Note: the PDK is modified. The flow below ran on IHP SG13G2 with a modified .lib file, in which the cells' delays, pin capacitances and power were randomly rescaled. The results are therefore not those of the original IHP SG13G2. The other PDK files (.lef, .gds, wire RC) are unchanged.

==> src/rtl/fetch_unit_pkg.sv <==
// Shared definitions for the fetch stage: instruction field positions,
// instruction-type encodings and the fetch state encoding.
package fetch_unit_pkg;

    localparam int TYPE_MSB = 31;
    localparam int TYPE_LSB = 30;
    localparam int OP_MSB   = 29;
    localparam int OP_LSB   = 26;
    localparam int RD_MSB   = 25;
    localparam int RD_LSB   = 21;
    localparam int RS1_MSB  = 20;
    localparam int RS1_LSB  = 16;
    localparam int RS2_MSB  = 15;
    localparam int RS2_LSB  = 11;
    localparam int IMM_MSB  = 15;
    localparam int IMM_LSB  = 0;

    typedef enum logic [1:0] {
        R_TYPE = 2'b00,
        I_TYPE = 2'b01,
        M_TYPE = 2'b10,
        B_TYPE = 2'b11
    } instr_type_t;

    typedef enum logic {
        ST_RUN  = 1'b0,
        ST_HALT = 1'b1
    } fetch_state_t;

endpackage

==> src/rtl/fetch_queue.sv <==
// Small circular instruction queue with count-based full/empty, flush, and
// push-while-full allowed when a pop happens in the same cycle.
module fetch_queue #(
    parameter int WIDTH = 48,
    parameter int DEPTH = 2,
    localparam int PTR_W = (DEPTH > 1) ? $clog2(DEPTH) : 1,
    localparam int CNT_W = $clog2(DEPTH + 1)
) (
    input  logic             clk,
    input  logic             rst_n,
    input  logic             push,
    input  logic [WIDTH-1:0] push_data,
    input  logic             pop,
    input  logic             flush,
    output logic [WIDTH-1:0] head_data,
    output logic [CNT_W-1:0] count,
    output logic             empty,
    output logic             full
);

    logic [WIDTH-1:0] mem [DEPTH];
    logic [PTR_W-1:0] wr_ptr;
    logic [PTR_W-1:0] rd_ptr;
    logic             do_push;
    logic             do_pop;

    function automatic logic [PTR_W-1:0] ptr_inc(input logic [PTR_W-1:0] p);
        return (p == PTR_W'(DEPTH - 1)) ? '0 : p + PTR_W'(1);
    endfunction

    assign empty     = (count == '0);
    assign full      = (count == CNT_W'(DEPTH));
    assign do_pop    = pop & ~empty;
    assign do_push   = push & (~full | do_pop);
    assign head_data = mem[rd_ptr];

    always_ff @(posedge clk or negedge rst_n) begin
        if (!rst_n) begin
            wr_ptr <= '0;
            rd_ptr <= '0;
            count  <= '0;
        end else if (flush) begin
            wr_ptr <= '0;
            rd_ptr <= '0;
            count  <= '0;
        end else begin
            if (do_push) wr_ptr <= ptr_inc(wr_ptr);
            if (do_pop)  rd_ptr <= ptr_inc(rd_ptr);
            case ({do_push, do_pop})
                2'b10:   count <= count + CNT_W'(1);
                2'b01:   count <= count - CNT_W'(1);
                default: count <= count;
            endcase
        end
    end

    // Storage is data only; validity is tracked entirely by the pointers/count.
    always_ff @(posedge clk) begin
        if (do_push && !flush) mem[wr_ptr] <= push_data;
    end

endmodule

==> src/rtl/fetch_unit.sv <==
// Instruction fetch: PC, RUN/HALT control, redirect with epoch filtering and a
// credit-limited issue into fetch_queue. Define FETCH_PERF_EN for perf counters.
module fetch_unit
    import fetch_unit_pkg::*;
#(
    parameter int          ADDR_W   = 16,
    parameter int          INSTR_W  = 32,
    parameter int          DEPTH    = 2,
    parameter logic [ADDR_W-1:0] RESET_PC = '0
) (
    input  logic              clk,
    input  logic              rst_n,
    input  logic              halt,
    input  logic              redirect_valid,
    input  logic [ADDR_W-1:0] redirect_pc,
    output logic              imem_en,
    output logic [ADDR_W-1:0] imem_addr,
    input  logic [INSTR_W-1:0] imem_rdata,
    output logic              id_valid,
    input  logic              id_ready,
    output logic [ADDR_W-1:0] id_pc,
    output logic [1:0]        id_type,
    output logic [3:0]        id_op,
    output logic [4:0]        id_rd,
    output logic [4:0]        id_rs1,
    output logic [4:0]        id_rs2,
    output logic [15:0]       id_imm
`ifdef FETCH_PERF_EN
    ,
    output logic [31:0]       perf_fetch_cnt,
    output logic [31:0]       perf_flush_cnt,
    output logic [31:0]       perf_stall_cnt
`endif
);

    localparam int QW    = ADDR_W + INSTR_W;
    localparam int CNT_W = $clog2(DEPTH + 1);

    fetch_state_t      state, state_nxt;
    logic [ADDR_W-1:0] pc;
    logic              inflight;
    logic [ADDR_W-1:0] inflight_pc;
    logic              inflight_epoch;
    logic              epoch;
    logic              pop;
    logic              issue;
    logic              push;
    logic [CNT_W-1:0]  q_count;
    logic              q_empty;
    logic              q_full;
    logic [QW-1:0]     q_head;
    logic [INSTR_W-1:0] head_instr;
    logic [CNT_W:0]    credit_used;
    logic [CNT_W:0]    credit_limit;

    always_ff @(posedge clk or negedge rst_n) begin
        if (!rst_n) state <= ST_RUN;
        else        state <= state_nxt;
    end

    always_comb begin
        state_nxt = state;
        case (state)
            ST_RUN:  if (halt)  state_nxt = ST_HALT;
            ST_HALT: if (!halt) state_nxt = ST_RUN;
        endcase
    end

    // Credit check counts queued entries plus the outstanding read, net of this cycle's pop.
    assign pop          = id_valid & id_ready;
    assign credit_used  = {1'b0, q_count} + (CNT_W+1)'(inflight);
    assign credit_limit = (CNT_W+1)'(DEPTH) + (CNT_W+1)'(pop);
    assign issue        = rst_n & (state == ST_RUN) & ~halt & ~redirect_valid
                        & (credit_used < credit_limit);
    assign imem_en      = issue;
    assign imem_addr    = pc;

    always_ff @(posedge clk or negedge rst_n) begin
        if (!rst_n) begin
            pc             <= RESET_PC;
            inflight       <= 1'b0;
            inflight_pc    <= '0;
            inflight_epoch <= 1'b0;
            epoch          <= 1'b0;
        end else begin
            inflight <= issue;
            if (issue) begin
                inflight_pc    <= pc;
                inflight_epoch <= epoch;
            end
            if (redirect_valid) begin
                pc    <= redirect_pc;
                epoch <= ~epoch;
            end else if (issue) begin
                pc <= pc + ADDR_W'(1);
            end
        end
    end

    // A same-cycle redirect flushes the queue, which also discards this push.
    assign push = inflight & (inflight_epoch == epoch);

    fetch_queue #(
        .WIDTH (QW),
        .DEPTH (DEPTH)
    ) u_queue (
        .clk       (clk),
        .rst_n     (rst_n),
        .push      (push),
        .push_data ({inflight_pc, imem_rdata}),
        .pop       (pop),
        .flush     (redirect_valid),
        .head_data (q_head),
        .count     (q_count),
        .empty     (q_empty),
        .full      (q_full)
    );

    push_never_dropped: assert property (@(posedge clk) disable iff (!rst_n)
        !(push && q_full && !pop && !redirect_valid));

    assign id_valid   = ~q_empty;
    assign head_instr = q_empty ? '0 : q_head[INSTR_W-1:0];
    assign id_pc      = q_empty ? '0 : q_head[QW-1:INSTR_W];
    assign id_type    = head_instr[TYPE_MSB:TYPE_LSB];
    assign id_op      = head_instr[OP_MSB:OP_LSB];
    assign id_rd      = head_instr[RD_MSB:RD_LSB];
    assign id_rs1     = head_instr[RS1_MSB:RS1_LSB];
    assign id_rs2     = head_instr[RS2_MSB:RS2_LSB];
    assign id_imm     = head_instr[IMM_MSB:IMM_LSB];

`ifdef FETCH_PERF_EN
    always_ff @(posedge clk or negedge rst_n) begin
        if (!rst_n) begin
            perf_fetch_cnt <= '0;
            perf_flush_cnt <= '0;
            perf_stall_cnt <= '0;
        end else begin
            if (issue)                 perf_fetch_cnt <= perf_fetch_cnt + 32'd1;
            if (redirect_valid)        perf_flush_cnt <= perf_flush_cnt + 32'd1;
            if (id_valid && !id_ready) perf_stall_cnt <= perf_stall_cnt + 32'd1;
        end
    end
`endif

endmodule
==> config.mk <==
export PLATFORM = ihp-sg13g2
export DESIGN_NAME = fetch_unit
export DESIGN_NICKNAME = d
export VERILOG_FILES = /design/src/rtl/fetch_unit_pkg.sv /design/src/rtl/fetch_queue.sv /design/src/rtl/fetch_unit.sv
export SDC_FILE = /design/constraint.sdc
export NUM_CORES = 1
export LEC_CHECK = 0
export BUFFER_PORTS_ARGS = -buffer_cell sg13g2_buf_2
export CAP_MARGIN = 20
export CORE_UTILIZATION = 55
export CTS_CLUSTER_SIZE = 5
export DETAILED_ROUTE_END_ITERATION = 8
export GPL_ROUTABILITY_DRIVEN = 1
export GPL_TIMING_DRIVEN = 0
export LIB_FILES = /design/modified/sg13g2_stdcell_typ_1p20V_25C.lib
export MAX_ROUTING_LAYER = Metal4
export PLACE_DENSITY = 0.81
export SYNTH_ARGS = -nofsm -noshare
export SYNTH_HDL_FRONTEND = slang
export SYNTH_HIERARCHICAL = 1
export SYNTH_SLANG_ARGS = --single-unit
==> constraint.sdc <==
create_clock -name clk -period 1.03 [get_ports clk]
set_input_delay 0.206 -clock clk [delete_from_list [all_inputs] [get_ports clk]]
set_output_delay 0.206 -clock clk [all_outputs]
set_load 0.01 [all_outputs]
==> ihp-sg13g2_excerpts/config.mk <==
# Some lines of ihp-sg13g2/config.mk
# The design's config.mk overrides what is set with ?=.
export DONT_USE_CELLS += \
sg13g2_lgcp_1 \
sg13g2_sighold \
sg13g2_slgcp_1 \
sg13g2_dfrbp_2
export MIN_ROUTING_LAYER    ?= Metal2
export MAX_ROUTING_LAYER    ?= Metal5
==> ihp-sg13g2_excerpts/tech.lef <==
# Some lines of ihp-sg13g2/lef/sg13g2_tech.lef
LAYER Metal1
  TYPE ROUTING ;
  DIRECTION HORIZONTAL ;
  PITCH 0.42 ;
  WIDTH 0.16 ;
END Metal1
LAYER Metal2
  TYPE ROUTING ;
  DIRECTION VERTICAL ;
  PITCH 0.48 ;
  WIDTH 0.20 ;
END Metal2
LAYER Metal3
  TYPE ROUTING ;
  DIRECTION HORIZONTAL ;
  PITCH 0.42 ;
  WIDTH 0.20 ;
END Metal3
LAYER Metal4
  TYPE ROUTING ;
  DIRECTION VERTICAL ;
  PITCH 0.48 ;
  WIDTH 0.20 ;
END Metal4
LAYER Metal5
  TYPE ROUTING ;
  DIRECTION HORIZONTAL ;
  PITCH 0.42 ;
  WIDTH 0.20 ;
END Metal5
# Some lines of ihp-sg13g2/lef/sg13g2_stdcell.lef
SITE CoreSite
  CLASS CORE ;
  SIZE 0.48 BY 3.78 ;
END CoreSite
==> ihp-sg13g2_excerpts/setRC.tcl <==
# Some lines of ihp-sg13g2/setRC.tcl
# kohm/um and pF/um, for estimates until the routed wires are extracted.
set_layer_rc -layer Metal2 -resistance 2.53519E-03 -capacitance 1.69121E-04
set_layer_rc -layer Metal3 -resistance 1.54329E-03 -capacitance 1.82832E-04
set_layer_rc -layer Metal4 -resistance 6.31424E-04 -capacitance 1.66454E-04
set_layer_rc -layer Metal5 -resistance 6.84051E-04 -capacitance 8.57431E-05
set_wire_rc -signal -resistance 2.07259E-03 -capacitance 1.73072E-04
set_wire_rc -clock -resistance 2.48603E-03 -capacitance 1.44812E-04
==> ihp-sg13g2_excerpts/modified/cells.lib <==
/* modified .lib: these are not the original PDK's values */
/* An excerpt, not the whole library; the values are the modified ones that the flow read. Cells:
   for some kinds of gate, the type with the most total area after synthesis of the first run. Some
   cells of the worst setup path after layout of the first run are included. Delay tables are given
   for some arcs of that path, cut to the rows and columns near its slews and loads. Where several
   tables fit an arc's edges, the slowest sets its delay; tables that set no delay on this path are
   left out. The other tables are samples, cut to their first index points. Everything else is left
   out. */
/* /design/modified/sg13g2_stdcell_typ_1p20V_25C.lib (modified) */
library (sg13g2_stdcell_typ_1p20V_25C) {
  delay_model : table_lookup;
  capacitive_load_unit (1,pf);
  leakage_power_unit : "1pW";
  time_unit : "1ns";
  voltage_unit : "1V";
  input_threshold_pct_fall : 50;
  input_threshold_pct_rise : 50;
  nom_voltage : 1.2;
  output_threshold_pct_fall : 50;
  output_threshold_pct_rise : 50;
  slew_lower_threshold_pct_fall : 20;
  slew_lower_threshold_pct_rise : 20;
  slew_upper_threshold_pct_fall : 80;
  slew_upper_threshold_pct_rise : 80;
  power_lut_template (POWER_7x7ds1) {
    variable_1 : input_transition_time;
    variable_2 : total_output_net_capacitance;
  }
  lu_table_template (TIMING_DELAY_7x7ds1) {
    variable_1 : input_net_transition;
    variable_2 : total_output_net_capacitance;
  }
  power_lut_template (passive_POWER_7x1ds1) {
    variable_1 : input_transition_time;
  }
  cell (sg13g2_a21oi_1) {
    area : 9.072;
    cell_leakage_power : 81.2787;
    pin (Y) {
      direction : "output";
      function : "!((A1*A2)+B1)";
      timing () {
        related_pin : "A1";
        timing_sense : negative_unate;
        timing_type : combinational;
        cell_rise (TIMING_DELAY_7x7ds1) {
          index_1 ("0.0186, 0.0966");
          index_2 ("0.001, 0.0234");
          values ( \
            "0.0370591, 0.141175", \
            "0.0573918, 0.166818" \
          );
        }
      }
    }
    pin (A1) {
      direction : "input";
      capacitance : 0.00256183;
    }
    pin (A2) {
      direction : "input";
      capacitance : 0.00259207;
    }
    pin (B1) {
      direction : "input";
      capacitance : 0.00244655;
    }
  }
  cell (sg13g2_and4_1) {
    area : 14.5152;
    cell_leakage_power : 89.6263;
    pin (X) {
      direction : "output";
      function : "(A*B*C*D)";
      timing () {
        related_pin : "A";
        timing_sense : positive_unate;
        timing_type : combinational;
        cell_rise (TIMING_DELAY_7x7ds1) {
          index_1 ("0.0186, 0.0966, 0.174");
          index_2 ("0.001, 0.0234");
          values ( \
            "0.0739589, 0.127823", \
            "0.093509, 0.147818", \
            "0.109476, 0.164382" \
          );
        }
      }
    }
    pin (A) {
      direction : "input";
      capacitance : 0.00234607;
    }
    pin (B) {
      direction : "input";
      capacitance : 0.00247083;
    }
    pin (C) {
      direction : "input";
      capacitance : 0.00246628;
    }
    pin (D) {
      direction : "input";
      capacitance : 0.00247416;
    }
  }
  cell (sg13g2_buf_1) {
    area : 7.2576;
    cell_leakage_power : 60.6744;
    pin (X) {
      direction : "output";
      function : "A";
    }
    pin (A) {
      direction : "input";
      capacitance : 0.00196915;
    }
  }
  cell (sg13g2_buf_2) {
    area : 9.072;
    pin (X) {
      direction : "output";
      function : "A";
      timing () {
        related_pin : "A";
        timing_sense : positive_unate;
        timing_type : combinational;
        cell_fall (TIMING_DELAY_7x7ds1) {
          index_1 ("0.0186, 0.0966");
          index_2 ("0.001, 0.0468");
          values ( \
            "0.040902, 0.0821206", \
            "0.0652102, 0.1073" \
          );
        }
      }
    }
    pin (A) {
      direction : "input";
      capacitance : 0.00227876;
    }
  }
  cell (sg13g2_buf_8) {
    area : 23.5872;
    pin (X) {
      direction : "output";
      function : "A";
      timing () {
        related_pin : "A";
        timing_sense : positive_unate;
        timing_type : combinational;
        cell_fall (TIMING_DELAY_7x7ds1) {
          index_1 ("0.0186, 0.0966");
          index_2 ("0.001, 0.1872");
          values ( \
            "0.0422373, 0.0861513", \
            "0.0671327, 0.111857" \
          );
        }
      }
    }
    pin (A) {
      direction : "input";
      capacitance : 0.00745223;
    }
  }
  cell (sg13g2_dfrbpq_1) {
    area : 48.9888;
    cell_leakage_power : 265.468;
    pin (Q) {
      direction : "output";
      function : "IQ";
    }
    pin (CLK) {
      direction : "input";
      capacitance : 0.0026035;
      internal_power () {
        rise_power (passive_POWER_7x1ds1) {
          index_1 ("0.0186, 0.0966, 0.174");
          values ( \
            "0.00850604, 0.00820859, 0.00822891" \
          );
        }
      }
    }
    pin (D) {
      direction : "input";
      capacitance : 0.00133444;
    }
    pin (RESET_B) {
      direction : "input";
      capacitance : 0.00478146;
    }
    ff (IQ,IQN) {
      clear : "RESET_B'";
      clocked_on : "CLK";
      next_state : "D";
    }
  }
  cell (sg13g2_dfrbpq_2) {
    area : 50.8032;
    pin (Q) {
      direction : "output";
      function : "IQ";
      timing () {
        related_pin : "CLK";
        timing_sense : non_unate;
        timing_type : rising_edge;
        cell_fall (TIMING_DELAY_7x7ds1) {
          index_1 ("0.0186, 0.0966");
          index_2 ("0.001, 0.0468");
          values ( \
            "0.153452, 0.210835", \
            "0.188023, 0.24534" \
          );
        }
      }
    }
    pin (CLK) {
      direction : "input";
      capacitance : 0.00261232;
    }
    pin (D) {
      direction : "input";
      capacitance : 0.00133788;
    }
    pin (RESET_B) {
      direction : "input";
      capacitance : 0.00482288;
    }
    ff (IQ,IQN) {
      clear : "RESET_B'";
      clocked_on : "CLK";
      next_state : "D";
    }
  }
  cell (sg13g2_inv_1) {
    area : 5.4432;
    cell_leakage_power : 34.6518;
    pin (Y) {
      direction : "output";
      function : "!(A)";
      timing () {
        related_pin : "A";
        timing_sense : negative_unate;
        timing_type : combinational;
        cell_rise (TIMING_DELAY_7x7ds1) {
          index_1 ("0.0186, 0.0966");
          index_2 ("0.001, 0.0234, 0.039");
          values ( \
            "0.0146009, 0.0602768, 0.0909773", \
            "0.0282817, 0.0904391, 0.122363" \
          );
        }
      }
    }
    pin (A) {
      direction : "input";
      capacitance : 0.00295347;
    }
  }
  cell (sg13g2_mux2_1) {
    area : 18.144;
    cell_leakage_power : 133.023;
    pin (X) {
      direction : "output";
      function : "(!S*A0)+(S*A1)";
      timing () {
        related_pin : "S";
        timing_sense : negative_unate;
        timing_type : combinational;
        when : "(A0 * !A1)";
        cell_rise (TIMING_DELAY_7x7ds1) {
          index_1 ("0.0186, 0.0966");
          index_2 ("0.001, 0.0234, 0.039");
          values ( \
            "0.0693372, 0.110882, 0.137092", \
            "0.0893178, 0.130925, 0.157144" \
          );
        }
      }
      internal_power () {
        related_pin : "S";
        rise_power (POWER_7x7ds1) {
          index_1 ("0.0186, 0.0966");
          index_2 ("0.001, 0.0234");
          values ( \
            "0.00717065, 0.00747132", \
            "0.00709849, 0.00738392" \
          );
        }
      }
    }
    pin (A0) {
      direction : "input";
      capacitance : 0.00325324;
    }
    pin (A1) {
      direction : "input";
      capacitance : 0.00337499;
    }
    pin (S) {
      direction : "input";
      capacitance : 0.00590886;
    }
  }
  cell (sg13g2_nand2_1) {
    area : 7.2576;
    cell_leakage_power : 45.4975;
    pin (Y) {
      direction : "output";
      function : "!(A*B)";
      timing () {
        related_pin : "A";
        timing_sense : negative_unate;
        timing_type : combinational;
        cell_rise (TIMING_DELAY_7x7ds1) {
          index_1 ("0.0186, 0.0966");
          index_2 ("0.001, 0.0234, 0.039");
          values ( \
            "0.0127221, 0.0486418, 0.0728538", \
            "0.0244751, 0.0725273, 0.097603" \
          );
        }
      }
    }
    pin (A) {
      direction : "input";
      capacitance : 0.00274163;
    }
    pin (B) {
      direction : "input";
      capacitance : 0.00282921;
    }
  }
  cell (sg13g2_nor2b_1) {
    area : 9.072;
    cell_leakage_power : 69.0367;
    pin (Y) {
      direction : "output";
      function : "!(A+!B_N)";
      internal_power () {
        related_pin : "B_N";
        rise_power (POWER_7x7ds1) {
          index_1 ("0.0186, 0.0966");
          index_2 ("0.001, 0.0234");
          values ( \
            "0.00253219, 0.00262926", \
            "0.00247437, 0.00259861" \
          );
        }
      }
    }
    pin (A) {
      direction : "input";
      capacitance : 0.00321583;
    }
    pin (B_N) {
      direction : "input";
      capacitance : 0.00249252;
    }
  }
  cell (sg13g2_nor2b_2) {
    area : 12.7008;
    pin (Y) {
      direction : "output";
      function : "!(A+!B_N)";
      timing () {
        related_pin : "B_N";
        timing_sense : positive_unate;
        timing_type : combinational;
        cell_rise (TIMING_DELAY_7x7ds1) {
          index_1 ("0.0186, 0.0966, 0.174");
          index_2 ("0.001, 0.0468");
          values ( \
            "0.0542045, 0.147648", \
            "0.080443, 0.173968", \
            "0.0978627, 0.191935" \
          );
        }
      }
    }
    pin (A) {
      direction : "input";
      capacitance : 0.00623882;
    }
    pin (B_N) {
      direction : "input";
      capacitance : 0.00294852;
    }
  }
  cell (sg13g2_o21ai_1) {
    area : 9.072;
    cell_leakage_power : 46.8568;
    pin (Y) {
      direction : "output";
      function : "!((A1+A2)*B1)";
      timing () {
        related_pin : "A1";
        timing_sense : negative_unate;
        timing_type : combinational;
        cell_rise (TIMING_DELAY_7x7ds1) {
          index_1 ("0.0186, 0.0966");
          index_2 ("0.001, 0.0234");
          values ( \
            "0.05481, 0.183374", \
            "0.0781856, 0.209946" \
          );
        }
      }
    }
    pin (A1) {
      direction : "input";
      capacitance : 0.0032704;
    }
    pin (A2) {
      direction : "input";
      capacitance : 0.00324038;
    }
    pin (B1) {
      direction : "input";
      capacitance : 0.00311334;
    }
  }
  cell (sg13g2_or2_1) {
    area : 9.072;
    cell_leakage_power : 65.4901;
    pin (X) {
      direction : "output";
      function : "(A+B)";
      timing () {
        related_pin : "A";
        timing_sense : positive_unate;
        timing_type : combinational;
        cell_rise (TIMING_DELAY_7x7ds1) {
          index_1 ("0.0186, 0.0966, 0.174");
          index_2 ("0.001, 0.0234");
          values ( \
            "0.0293107, 0.0636173", \
            "0.0486358, 0.0832146", \
            "0.0610984, 0.0961293" \
          );
        }
      }
    }
    pin (A) {
      direction : "input";
      capacitance : 0.002765;
    }
    pin (B) {
      direction : "input";
      capacitance : 0.00257277;
    }
  }
  cell (sg13g2_tiehi) {
    area : 7.2576;
    cell_leakage_power : 29.6137;
    pin (L_HI) {
      direction : "output";
      function : "1";
    }
  }
  cell (sg13g2_xnor2_1) {
    area : 14.5152;
    cell_leakage_power : 79.8545;
    pin (Y) {
      direction : "output";
      function : "!(A^B)";
      timing () {
        related_pin : "A";
        timing_sense : non_unate;
        timing_type : combinational;
        cell_rise (TIMING_DELAY_7x7ds1) {
          index_1 ("0.0186, 0.0966, 0.174");
          index_2 ("0.001, 0.0234, 0.039");
          values ( \
            "0.0402531, 0.137947, 0.204497", \
            "0.060634, 0.161751, 0.22857", \
            "0.0732949, 0.182312, 0.249708" \
          );
        }
      }
    }
    pin (A) {
      direction : "input";
      capacitance : 0.00489096;
    }
    pin (B) {
      direction : "input";
      capacitance : 0.00442683;
    }
  }
}
# results with the modified .lib
* After elaboration in Yosys (flattened, before gate mapping)
Memory sizes are Yosys's and may differ from the RTL's. Cells that the tools add are included. W data, S select, Z words.
Operators by class: add/sub/neg operators 7, multiply operators 0, div/mod/pow operators 0, order comparisons 1, equality and inequality tests 4, shift operators 0, mux-type cells 15, bitwise logic cells 15, reduce and logical (&&, ||, !) cells 7
Operators by type and width (count):
- $mux W16 | 3
- $mux W32 | 1
- $add A16 B1 Y16 const B | 1
- $mux W1 | 9
- $and A1 B1 Y1 | 8
- $not A1 Y1 | 6
- $reduce_bool A2 Y1 | 3
- $eq A2 B2 Y1 const B | 2
- $pmux W2 S2 | 1
- $add A2 B1 Y3 | 1
- $add A2 B1 Y3 const A | 1
- $lt A3 B3 Y1 | 1
- $reduce_bool A3 Y1 | 1
- $add A1 B1 Y1 const B | 2
- $add A2 B1 Y2 const B | 1
- $eq A2 B1 Y1 const B | 1
- $logic_not A2 Y1 | 1
- $mux W2 | 1
- $sub A2 B1 Y2 const B | 1
- $eq A1 B1 Y1 | 1
- $logic_and A1 B1 Y1 | 1
- $logic_not A1 Y1 | 1
- $or A1 B1 Y1 | 1
Storage, ports and cells: flip-flop bits (word level) 40, bits in latches 0, bits in writable memories 96, memory bits (read-only) 0, bits of input ports 53, output and inout bits 71, word-level logic and storage cells 59, memories 1
Memories:
- u_queue.mem | words 2, bits a word 48, read ports 1, clocked after Yosys merged registers in 0, write ports 1, RTL line fetch_queue.sv:21 | logic [WIDTH-1:0] mem [DEPTH];

* Depth between registers and ports, before layout
Gate-level depths: netlist of the first run.
depth after elaboration 9, depth in mapped cells 8, depth with buffers taken out 6

* Modules after synthesis
The synthesis of the first run kept the hierarchy.
By module, submodules not included:
- fetch_queue | times used 1, cells an instance 285, area an instance 7936.2 um2, seq. area each 4898.9 um2
- fetch_unit | times used 1, cells an instance 212, area an instance 3632.4 um2, seq. area each 1763.6 um2

* Worst setup path before layout of the first run
No wires, ideal clock.
path type reg2reg, from reg u_queue.count[1], to mem u_queue.mem[0][10], library setup time 0.108 ns, arrival time 0.783 ns, required time 0.922 ns, slack 0.140 ns, cell stages (with the launch flop) 9, path buffers 3, period minus slack after synthesis 0.890 ns, path through dfrbpq_1 > nor2_1 > buf_1 > nor2b_2 > o21ai_1 > nor3_2 > buf_4 > buf_8 > mux2_1
On the way: word-level cells in the longest chain between the ends 9, elaborated cells between the ends (all ways) 11, classes of those cells 1 x eq/ne; 2 x mux; 6 x bitwise; 2 x reduce/logical
RTL lines:
- from (decl) | RTL line fetch_queue.sv:16 | output logic [CNT_W-1:0] count,
- from (signal assigned) | RTL line fetch_queue.sv:50 | 2'b10: count <= count + CNT_W'(1);
- from (signal assigned) | RTL line fetch_queue.sv:51 | 2'b01: count <= count - CNT_W'(1);
- from (signal assigned) | RTL line fetch_queue.sv:52 | default: count <= count;
- $logic_not A2 Y1 | RTL line fetch_queue.sv:31 | assign empty = (count == '0);
- via q_empty | RTL line fetch_unit.sv:49 | logic q_empty;
- $not A1 Y1 | RTL line fetch_unit.sv:122 | assign id_valid = ~q_empty;
- $and A1 B1 Y1 | RTL line fetch_unit.sv:70 | assign pop = id_valid & id_ready;
- via pop | RTL line fetch_unit.sv:45 | logic pop;
- $and A1 B1 Y1 | RTL line fetch_queue.sv:33 | assign do_pop = pop & ~empty;
- $or A1 B1 Y1 | RTL line fetch_queue.sv:34 | assign do_push = push & (~full | do_pop);
- $and A1 B1 Y1 | RTL line fetch_queue.sv:34
- $logic_and A1 B1 Y1 | RTL line fetch_queue.sv:59 | if (do_push && !flush) mem[wr_ptr] <= push_data;
- $mux W1 | RTL line fetch_queue.sv:59
- $mux W1 (not written as such) | RTL line fetch_queue.sv:59
- to (decl) | RTL line fetch_queue.sv:21
The timed path passes the listed nets, and every way through them passes these cells.

* Final worst setup path of the first run
from reg u_queue.rd_ptr, to out id_rd[0]
On the way: word-level cells in the longest chain between the ends 2
RTL lines:
- from (decl) | RTL line fetch_queue.sv:23 | logic [PTR_W-1:0] rd_ptr;
- from (signal assigned) | RTL line fetch_queue.sv:48 | if (do_pop) rd_ptr <= ptr_inc(rd_ptr);
- $mem_v2 Z2 W48
- via q_head[21] | RTL line fetch_unit.sv:51 | logic [QW-1:0] q_head;
- $mux W32 | RTL line fetch_unit.sv:123 | assign head_instr = q_empty ? '0 : q_head[INSTR_W-1:0];
- to (decl) | RTL line fetch_unit.sv:24 | output logic [4:0] id_rd,
The timed path passes the listed nets, and every way through them passes these cells.

* Use of the excerpt's cells after synthesis of the first run
Cells by type:
- dfrbpq_1 | count 136, area of all instances 6662.5 um2
- mux2_1 | count 163, area of all instances 2957.5 um2
- nor2b_1 | count 49, area of all instances 444.5 um2
- xnor2_1 | count 14, area of all instances 203.2 um2
- o21ai_1 | count 17, area of all instances 154.2 um2
- buf_1 | count 20, area of all instances 145.2 um2
- nand2_1 | count 19, area of all instances 137.9 um2
- buf_8 | count 4, area of all instances 94.3 um2
- buf_2 | count 10, area of all instances 90.7 um2
- and4_1 | count 2, area of all instances 29.0 um2
- a21oi_1 | count 3, area of all instances 27.2 um2
- inv_1 | count 5, area of all instances 27.2 um2
- or2_1 | count 2, area of all instances 18.1 um2
- nor2b_2 | count 1, area of all instances 12.7 um2
- tiehi | count 1, area of all instances 7.3 um2
- types not in the excerpt (14) | count 51, area of all instances 557.0 um2
- all cells | count 497, area of all instances 11568.6 um2

* Worst setup path after layout of the first run, arc by arc
With extracted wires. A load is pins plus wire; the timer also models wire resistance, so a delay can differ from the table's value at that load.
Start of the path: path type reg2out, launch clock arrival 0.2194 ns
Arc by arc:
- dfrbpq_2 | pins CLK->Q, edge in and out rise->fall, wire delay to the input 0.0000 ns, slew at the input 0.0162 ns, fanout 4, load capacitance 0.0266 pF, arc delay 0.1843 ns
- buf_2 | pins A->X, edge in and out fall->fall, wire delay to the input 0.0002 ns, slew at the input 0.0490 ns, fanout 1, load capacitance 0.0136 pF, arc delay 0.0617 ns
- buf_8 | pins A->X, edge in and out fall->fall, wire delay to the input 0.0003 ns, slew at the input 0.0225 ns, fanout 2, load capacitance 0.0262 pF, arc delay 0.0493 ns
- buf_16 | pins A->X, edge in and out fall->fall, wire delay to the input 0.0007 ns, slew at the input 0.0168 ns, fanout 8, load capacitance 0.0494 pF, arc delay 0.0473 ns
- buf_2 | pins A->X, edge in and out fall->fall, wire delay to the input 0.0002 ns, slew at the input 0.0165 ns, fanout 1, load capacitance 0.0065 pF, arc delay 0.0452 ns
- mux2_1 | pins S->X, edge in and out fall->rise, wire delay to the input 0.0000 ns, slew at the input 0.0155 ns, fanout 1, load capacitance 0.0097 pF, arc delay 0.0846 ns
- nor2b_2 | pins B_N->Y, edge in and out rise->rise, wire delay to the input 0.0002 ns, slew at the input 0.0333 ns, fanout 1, load capacitance 0.0095 pF, arc delay 0.0764 ns
- buf_2 | pins A->X, edge in and out rise->rise, wire delay to the input 0.0002 ns, slew at the input 0.0405 ns, fanout 1, load capacitance 0.0147 pF, arc delay 0.0587 ns
At the end point: arrival time 0.8289 ns, required time 0.8240 ns, slack -0.0049 ns

# results with the modified .lib
==> results of run 1 <==
-- area by class of cell --
class	count	area [um^2]	share of cell area [%]
Inverter	5	27.22	0.1681
Clock inverter	8	43.55	0.2690
Sequential cell	136	6670	41.21
Buffer	34	508.0	3.139
Multi-Input combinational cell	318	4616	28.52
Clock buffer	49	1504	9.293
Tie cell	96	696.7	4.304
Timing Repair Buffer	196	2121	13.10
-- logic make-up (layout without fill, tap and decap cells) --
kind of cell	after synthesis	count (layout)	share of synthesized area, %
compound gates	21	21	1.694
buf+inv	42	292	3.466
mux	164	164	25.74
other cells	1	96	0.06274
simple gates	114	114	9.065
flops	136	136	57.59
xor+xnor	19	19	2.384
-- power by group through the flow --
| stage | combinational, mW | clock [mW] | sequential, mW |
|---|---|---|---|
| final | 1.73 | 5.97 | 7.20 |
| after global routing | 1.88 | 6.28 | 7.29 |
| after CTS | 1.60 | 5.98 | 7.19 |
| after detailed placement | 1.53 | 0 | 7.21 |
| after global placement | 1.46 | 0 | 7.14 |
| after floorplan | 1.17 | 0 | 7.05 |
-- worst max-delay path by stage --
stage / end / from / cells after the start
2_1_floorplan: u_queue/mem[0][10]$_DFFE_PP_ / u_queue/count[1]$_DFFE_PN0P_ / 8
3_3_place_gp: imem_en / rst_n / 7
3_5_place_dp: inflight_pc[7]$_DFFE_PN0P_ / rst_n / 12
4_1_cts: imem_en / u_queue/count[0]$_DFFE_PN0P_ / 8
5_1_grt: id_rd[0] / u_queue/rd_ptr$_DFFE_PN0P_ / 7
6_report: id_rd[0] / u_queue/rd_ptr$_DFFE_PN0P_ / 7
-- stage by stage --
| stage | util, % | setup WS [ps] | std cells | cell area (um^2) |
|---|---|---|---|---|
| after floorplan | - | 139.6 | 592 | 12260 |
| after global placement | 66.14 | -116.5 | 714 | 13360 |
| after detailed placement | 67.36 | -473.4 | 748 | 13610 |
| after CTS | 77.21 | -51.10 | 815 | 15600 |
| after global routing | 80.10 | -70.38 | 842 | 16190 |
| final | 80.10 | -4.920 | 842 | 16190 |
-- state kept, by name (all words and copies together), names as in the netlist --
register        cells
u_queue/mem        96
imem_addr          16
inflight_pc        16
u_queue/count       2
epoch               1
inflight            1
inflight_epoch      1
state               1
u_queue/rd_ptr      1
u_queue/wr_ptr      1
-- timing repair --
action	CTS	global route
setup buffers	12	30
pin swaps	4	7
hold buffers	0	0
gates resized for setup	63	75
setup endpoints to repair	161	90
-- metal layers --
| metal | vias to the layer above | wire length [um] |
|---|---|---|
| Metal1 | 2444 | - |
| Metal2 | 2143 | 13470 |
| Metal3 | 103 | 9602 |
| Metal4 | 0 | 675 |
| Metal5 | - | 0 |
-- worst max-delay path, stage by stage, from the launching register on --
cell and delay (ps):
dfrbpq_2 180, buf_2 60, buf_8 50, buf_16 50
buf_2 50, mux2_1 80, nor2b_2 80, buf_2 60
-- cell usage in the layout (no fill, tap or decap), drive strengths merged, types with 10 or more instances in the layout --
master    n
inv      13
o21ai    17
nor3     10
mux2    164
nor2b    50
nand2    19
xnor2    14
tiehi    96
buf     279
dfrbpq  136
==> run metrics, run 1 <==
WP data required 820 ps; net switching component of the power 2.859 mW; Synth Area per Inst 23.28 um^2; Tot GR Track Use 12.77%; Worst Hold Path EP state$_DFF_PN0_; Tot Pwr 14.91 mW; worst slew pin tran 224.9 ps; CP Max Fanout 8; Die W 180.0 um; ANT cells 0; fmax 966.3 MHz; Setup CP Type register to output pin; Logic pwr share 11.6%; Core ar. 20210 um^2; Max clock buf depth 3; R2R setup slack 10 ps; sequential share of the synthesized area 57.59%; Reg2Reg Depth 10; unrepaired setup endpoints after global routing yes; area fraction of the dominant cell type after synthesis 57.59%; clock power share 40.1%; crit end category output pin; Fin. Hold Viols 0; Routed Antenna Nets 0; drt first pass iters 4; status finished, violations left; Fin Hold WS 68.81 ps; GR Util Metal4 0.1645%; area of the mapped netlist 11570 um^2; gr busiest metal Metal2; # Taps 0; CP arrival 830 ps; Tcrit/Tclk final 100.5%; top cells by area, synth dfrbpq_1 (58%), mux2_1 (26%), nor2b_1 (3.8%); initial antenna violation count 0; clk slew on worst S/H paths 20 ps; Fillers 702; Area Overhead vs Synth 39.92%; CTS H-tree lvls 5; Leak 215.5 nW; top cells by count, synth mux2_1 (163), dfrbpq_1 (136), nor2b_1 (49), buf_1 (20), nand2_1 (19); Setup WS post-layout -4.920 ps; Yosys Warn Count 4; Sequential Power Share 48.3%; DRC viols 0; NumNets Final 889; GP Congestion 0.6880; first-pass GRT wire length 34.55 mm; pins over their fanout limit 1; # rows 37; P_int 12.05 mW; Max IR drop VDD 12330 uV; Reg2Reg Capture Point u_queue/mem[0][18]$_DFFE_PP_; clk root buf buf_8; Metal2 usage 23.95%; max-cap violations 0; Final Max Tran Viols 0; Power Density 921.0 nW/um^2; Clk Latency, worst-skew pair 220 ps; Min Clock Period, post-route 1035 ps; TritonCTS buffer count 49; clock sink count 136; crit start category register; Slew headroom 91.03%; DRT Wirelength 23.75 mm; area leader, netlist dfrbpq_1; Detailed Place HPWL 16.29 mm; worst clock skew 8.711 ps; synth unique cells 29; Main synth FF type dfrbpq_1; Fin Setup TNS -4.920 ps; Starting DRT DRC Count 209; number of synthesized register bits 136; largest net degree at the start of global routing 17; Hold Path Stages 1; most frequent cell after synthesis mux2_1; drt wl/cell 28.21 um; Hold WC Path Type primary input to register; Port Buffers 122; Die Area 32410 um^2; Final Setup Violations 1; Via Count 4690; cells after synthesis 497; vias in the first global route 4970; share of cells above drive strength 1 31.35%; initial core utilization 57.25%; Sw Ratio 19.18%; DR vias/cell 5.570; CTS tree built; Metal3 Use GR 13.85%; origin of the critical flop-to-flop path u_queue/count[0]$_DFFE_PN0P_; I/O pins 124; Min-Delay Startpoint halt; Die H 180.0 um; failing checks max-fanout violations, negative setup slack; grt ovf 0
Power figures use the tool's default switching activity.
==> run 2, diff against run 1 <==
--- a/config.mk
+++ b/config.mk
@@ -7,6 +7,7 @@
 export LEC_CHECK = 0
 export BUFFER_PORTS_ARGS = -buffer_cell sg13g2_buf_2
 export CAP_MARGIN = 20
+export CORE_MARGIN = 20
 export CORE_UTILIZATION = 55
 export CTS_CLUSTER_SIZE = 5
 export DETAILED_ROUTE_END_ITERATION = 8
==> constraint.sdc (replaced) <==
create_clock -name clk -period 0.97 [get_ports clk]
set_input_delay 0.194 -clock clk [delete_from_list [all_inputs] [get_ports clk]]
set_output_delay 0.194 -clock clk [all_outputs]
set_load 0.01 [all_outputs]
# results with the modified .lib
==> run metrics, run 2 (synthesis gave the netlist of run 1 again) <==
status finished, violations left (unchanged); failing checks max-fanout violations, negative setup slack (unchanged); Metal3 routed WL 10.35 mm (was 9.602 mm); CTS tree built (unchanged); # Taps 0 (unchanged); Fillers 607 (was 702); worst path cell trace nor2_2, buf_1, buf_1, buf_1, buf_1, buf_1, buf_1, buf_1, buf_1, buf_1, buf_2, buf_1, buf_1, a21oi_1, a221oi_1 (was buf_2, buf_8, buf_16, buf_2, mux2_1, nor2b_2, buf_2); Starting DRT DRC Count 252 (was 209); most frequent cells in the layout mux2_1 (163), buf_2 (141), dfrbpq_1 (131) (was mux2_1 (163), buf_2 (144), dfrbpq_1 (132)); CTS Hold Bufs 0 (unchanged); initial core utilization 57.25% (unchanged); Die W 185.0 um (was 180.0 um); Metal2 WL 14.42 mm (was 13.47 mm); clk slew on worst S/H paths 20 ps (about the same); clock sink count 136 (unchanged); Slew headroom 89.86% (was 91.03%); grt ovf 0 (unchanged); Final Setup Violations 26 (was 1); crit-path max cell delay 190 ps (was 180 ps); Die H 185.0 um (was 180.0 um); crit start category register (unchanged); Tot Pwr 15.99 mW (was 14.91 mW); Leak 209.5 nW (was 215.5 nW); CP arrival 1110 ps (was 830 ps); initial antenna violation count 0 (unchanged); most common cell after layout, fill and taps aside mux2_1 (unchanged); DRT Wirelength 25.93 mm (was 23.75 mm); Largest register FFs 96 (unchanged); Final Max Tran Viols 0 (unchanged); Tcrit/Tclk final 106.8%; slowest cell on the critical path dfrbpq_2 (unchanged); Die Area 34240 um^2 (was 32410 um^2); drt wl/cell 29.95 um (was 28.21 um); Area Overhead vs Synth 45.87% (was 39.92%); Detailed Place HPWL 16.72 mm (was 16.29 mm); # rows 37 (unchanged); Routed Antenna Nets 0 (unchanged); Setup WS post-layout -65.82 ps (was -4.920 ps); CTS H-tree lvls 5 (unchanged); Max IR drop VDD 47430 uV (was 12330 uV); worst slew pin tran 254.1 ps (was 224.9 ps); Setup CP Type register to register (was register to output pin); vias in the first global route 5256 (was 4970); I/O pins 124 (unchanged); Core ar. 20210 um^2 (unchanged); NumNets Final 913 (was 889); TritonCTS buffer count 49 (unchanged); Via Count 4995 (was 4690); worst clock skew 10.59 ps (was 8.711 ps); Min Clock Period, post-route 1036 ps; Hold WC Path Type primary input to register (unchanged); share of cells above drive strength 1 33.60% (was 31.35%); clk root buf buf_8 (unchanged); DR vias/cell 5.768 (was 5.570); CP Max Fanout 4 (was 8); Port Buffers 122 (unchanged); GP Congestion 0.6573 (was 0.6880); DRC viols 0 (unchanged); Max clock buf depth 3 (unchanged); largest net degree at the start of global routing 17 (unchanged); most frequent CP cell buf_1 (was buf_2); Fin. Hold Viols 0 (unchanged); Tot GR Track Use 13.22% (was 12.77%); Clk Latency, worst-skew pair 220 ps (about the same); WP data required 1050 ps (was 820 ps); crit end category register (was output pin); Reg with most FFs u_queue/mem (unchanged); Power Density 947.6 nW/um^2 (was 921.0 nW/um^2); fmax 965.4 MHz; ANT cells 0 (unchanged); DR WL Metal4 1.163 mm (was 675 um); pins over their fanout limit 1 (unchanged); first-pass GRT wire length 37.07 mm (was 34.55 mm); Fin Setup TNS -488.2 ps (was -4.920 ps); drt first pass iters 4 (unchanged); unrepaired setup endpoints after global routing yes (unchanged); max-cap violations 0 (unchanged)
-- run 2: cell count changes in the layout (fill, tap and decap cells not counted) --
cell and change:
dfrbpq_2 +1, buf_2 -3, nor4_2 +4, nor3_2 +4
buf_8 +9, dfrbpq_1 -1, nor3_1 -4, nor2b_2 +1
buf_1 +7, buf_16 +7, nor4_1 -4, buf_4 +4
nor2b_1 -1
-- run 2: worst paths after layout --
kind / slack [ps] / from / endpoint / depth (start not counted)
hold reg to reg: 250 / u_queue/mem[0][8]$_DFFE_PP_ / u_queue/mem[0][8]$_DFFE_PP_ / 1
max in group asynchronous: 510 / rst_n / imem_addr[2]$_DFFE_PN0P_ / 3
min in group asynchronous: 240 / rst_n / inflight_pc[9]$_DFFE_PN0P_ / 2
hold / removal: 50 / halt / state$_DFF_PN0_ / 1
setup reg to reg: -70 / u_queue/count[0]$_DFFE_PN0P_ / u_queue/count[0]$_DFFE_PN0P_ / 15
setup / recovery: -70 / u_queue/count[0]$_DFFE_PN0P_ / u_queue/count[0]$_DFFE_PN0P_ / 15
-- run 2: final cells by class --
class	instances	area, um^2	share of cell area, %
buffer	23	424.6	2.516
clock buffer	49	1504	8.913
clock inverter	8	43.55	0.2580
inverter	5	27.22	0.1613
multi-input combinational	318	4692	27.80
sequential	136	6672	39.53
tie	96	696.7	4.129
timing repair buffer	231	2816	16.69
-- run 2: where the power goes --
group	internal (mW)	switching [mW]
sequential	7.11	0.537
clock	4.49	1.92
combinational	1.25	0.679
-- run 2: worst max-delay path: cells and delay by family (launching register included) --
family                 cells  cell delay, ps
AOI/OAI and AO/OA          2             160
buffers and inverters     12             480
DFF                        1             190
and+or+nand+nor            1              60
-- run 2: what timing repair did --
item / in CTS / in global routing
setup buffers: 53 / 39
gates resized for setup: 117 / 85
hold endpoints to repair: 0 / 0
pin swaps: 6 / 15
endpoints found under the setup margin: 165 / 149
-- run 2: stage by stage --
step                      setup slack (ps)  area (um^2)  util [%]  hold WS [ps]  std cells
after CTS                           -60.68        16240     80.37         30.85        849
final                               -65.82        16880     83.51         53.71        866
after detailed placement            -441.0        13600     67.33         243.3        747
after global placement              -157.3        13360     66.14         240.2        714
after global routing                -117.8        16880     83.51         17.20        866
after floorplan                      79.62        12260         -         223.7        592
-- run 2: per-layer routing --
metal,GRT usage (%),vias to the layer above,share of wire [%]
Metal5,-,-,0
Metal4,0.7018,0,4.5
Metal2,24.99,2356,56
Metal1,-,2487,-
Metal3,13.79,152,40
==> run 3, diff against run 2 <==
==> constraint.sdc (replaced) <==
create_clock -name clk -period 1.1 [get_ports clk]
set_input_delay 0.22 -clock clk [delete_from_list [all_inputs] [get_ports clk]]
set_output_delay 0.22 -clock clk [all_outputs]
set_load 0.01 [all_outputs]
# results with the modified .lib
==> run metrics, run 3 (synthesis gave the netlist of run 1 again) <==
P_int 11.20 mW (was 12.85 mW); Area Overhead vs Synth 34.10% (was 45.87%); fmax 910.5 MHz; Setup WS post-layout 1.704 ps (was -65.82 ps); I/O pins 124 (unchanged); Buf/Inv on CP 4 (was 12); drt first pass iters 4 (unchanged); CTS H-tree lvls 5 (unchanged); worst path cell trace o21ai_1, nand3_1, buf_8, nor3_2, buf_8, buf_16, buf_16 (was nor2_2, buf_1, buf_1, buf_1, buf_1, buf_1, buf_1, buf_1, buf_1, buf_1, buf_2, buf_1, buf_1, a21oi_1, a221oi_1); CP arrival 880 ps (was 1110 ps); Logic pwr share 10.8% (was 12.1%); Port Buffers 122 (unchanged); Max clock buf depth 3 (unchanged); crit end category output pin (was register); Routed Antenna Nets 0 (unchanged); NumNets Final 860 (was 913); CP Max Fanout 8 (was 4); GP Congestion 0.6573 (unchanged); Detailed Place HPWL 16.72 mm (unchanged); worst clock skew 4.699 ps (was 10.59 ps); Tot Pwr 13.83 mW (was 15.99 mW); initial antenna violation count 0 (unchanged); clock sink count 136 (unchanged); DR vias/cell 5.584 (was 5.768); Max IR drop VDD 43030 uV (was 47430 uV); Finished Core Util 76.77% (was 83.51%); Tcrit/Tclk final 99.85%; share of cells above drive strength 1 28.04% (was 33.60%); clock power share 40.6% (was 40.1%); Top delay family on crit path buffers and inverters (unchanged); Fin Setup TNS 0 ps (was -488.2 ps); Reg with most FFs u_queue/mem (unchanged); CTS tree built (unchanged); largest net degree at the start of global routing 17 (unchanged); Final Max Tran Viols 0 (unchanged); Final Setup Violations 0 (was 26); critical path depth 7 (was 15); clk root buf buf_8 (unchanged); Starting DRT DRC Count 187 (was 252); Sw Ratio 19.03% (was 19.61%); Metal3 routed WL 9.536 mm (was 10.35 mm); TritonCTS buffer count 49 (unchanged); Slew headroom 91.96% (was 89.86%); crit-path max cell delay 170 ps (was 190 ps); most frequent cells in the layout mux2_1 (163), buf_2 (144), dfrbpq_1 (132) (was mux2_1 (163), buf_2 (141), dfrbpq_1 (131)); Die W 185.0 um (unchanged); Core ar. 20210 um^2 (unchanged); Hold WC Path Type primary input to register (unchanged); first-pass GRT wire length 34.19 mm (was 37.07 mm); drt wl/cell 27.52 um (was 29.95 um); Reg2Reg Depth 9 (was 15); unrepaired setup endpoints after global routing yes (unchanged); # Taps 0 (unchanged); clk slew on worst S/H paths 20 ps (about the same); DR WL Metal4 812 um (was 1.163 mm); DRC viols 0 (unchanged); most common cell after layout, fill and taps aside mux2_1 (unchanged); R2R setup slack 40 ps (was -70 ps); Sequential Power Share 48.6% (was 47.8%); Hold Path Stages 1 (unchanged); Power Density 891.8 nW/um^2 (was 947.6 nW/um^2); Metal2 WL 12.02 mm (was 14.42 mm); Tot GR Track Use 12.17% (was 13.22%); ANT cells 0 (unchanged); worst slew pin tran 201.5 ps (was 254.1 ps); Fin. Hold Viols 0 (unchanged); vias in the first global route 5024 (was 5256); crit start category register (unchanged); slowest cell on the critical path dfrbpq_2 (unchanged); grt ovf 0 (unchanged); status finished, violations left (unchanged); max-cap violations 0 (unchanged); WP data required 880 ps (was 1050 ps); Clk Latency, worst-skew pair 220 ps (about the same); net switching component of the power 2.633 mW (was 3.137 mW); Largest register FFs 96 (unchanged); DRT Wirelength 22.37 mm (was 25.93 mm); initial core utilization 57.25% (unchanged); Min Clock Period, post-route 1098 ps; pins over their fanout limit 1 (unchanged); Die H 185.0 um (unchanged); dpl ws -337.0 ps (was -441.0 ps); Setup CP Type register to output pin (was register to register); Die Area 34240 um^2 (unchanged); Leak 223.1 nW (was 209.5 nW); failing checks max-fanout violations (was max-fanout violations, negative setup slack); # rows 37 (unchanged); Via Count 4540 (was 4995)
==> run 3: cell types whose count changed in the layout (fill, tap and decap cells not counted), sizes merged <==
| cell | previous run | this run |
|---|---|---|
| buf | 303 | 250 |
==> run 3: worst reg2reg max path, stage by stage, from the launching register on <==
cell	delay, ps
dfrbpq_2	170
buf_1	80
a21oi_1	80
nor2_2	50
buf_1	100
buf_2	80
buf_1	120
nor4_1	130
xnor2_1	90
o21ai_1	50
==> run 3: final cells by class <==
type | instances | area [um^2]
buffer | 35 | 433.6
clock buffer | 49 | 1504
clock inverter | 8 | 43.55
fill | 796 | 4694
inverter | 5 | 27.22
multi-input combinational | 318 | 4521
sequential | 136 | 6670
tie | 96 | 696.7
timing repair buffer | 166 | 1617
==> run 3: timing repair <==
| action | 4_1_cts | 5_1_grt |
|---|---|---|
| pin swaps | 4 | 3 |
| hold buffers | 0 | 0 |
| setup buffers | 9 | 2 |
| gates resized for setup | 40 | 22 |
| setup endpoints to repair | 136 | 89 |
==> run 3: final timing paths <==
path	start	end
max reg2reg	u_queue/count[0]$_DFFE_PN0P_	imem_addr[3]$_DFFE_PN0P_
min reg2reg	u_queue/mem[0][8]$_DFFE_PP_	u_queue/mem[0][8]$_DFFE_PP_
min in group asynchronous	rst_n	inflight_pc[9]$_DFFE_PN0P_
min	halt	state$_DFF_PN0_
max	inflight$_DFF_PN0_	imem_en
max in group asynchronous	rst_n	imem_addr[0]$_DFFE_PN0P_
==> run 3: power by group through the flow <==
stage	clock, mW	sequential (mW)	combinational [mW]
final	5.61	6.73	1.49
after global routing	5.90	6.81	1.64
after CTS	5.65	6.73	1.48
after detailed placement	0	6.74	1.43
after global placement	0	6.68	1.37
after floorplan	0	6.60	1.09
==> run 3: per-stage QoR <==
stage	std cells	hold slack (ps)	cell area (um^2)
floorplan	592	230.2	12260
global placement	714	240.2	13360
detailed placement	747	243.3	13600
CTS	811	56.85	15400
global route	813	56.09	15510
finish	813	77.89	15510
==> run 3: routing by layer <==
metal	vias up	GRT usage [%]	share of wire [%]
Metal5	-	-	0
Metal4	0	0.5959	3.6
Metal3	110	13.44	43
Metal2	2049	22.10	54
Metal1	2381	-	-
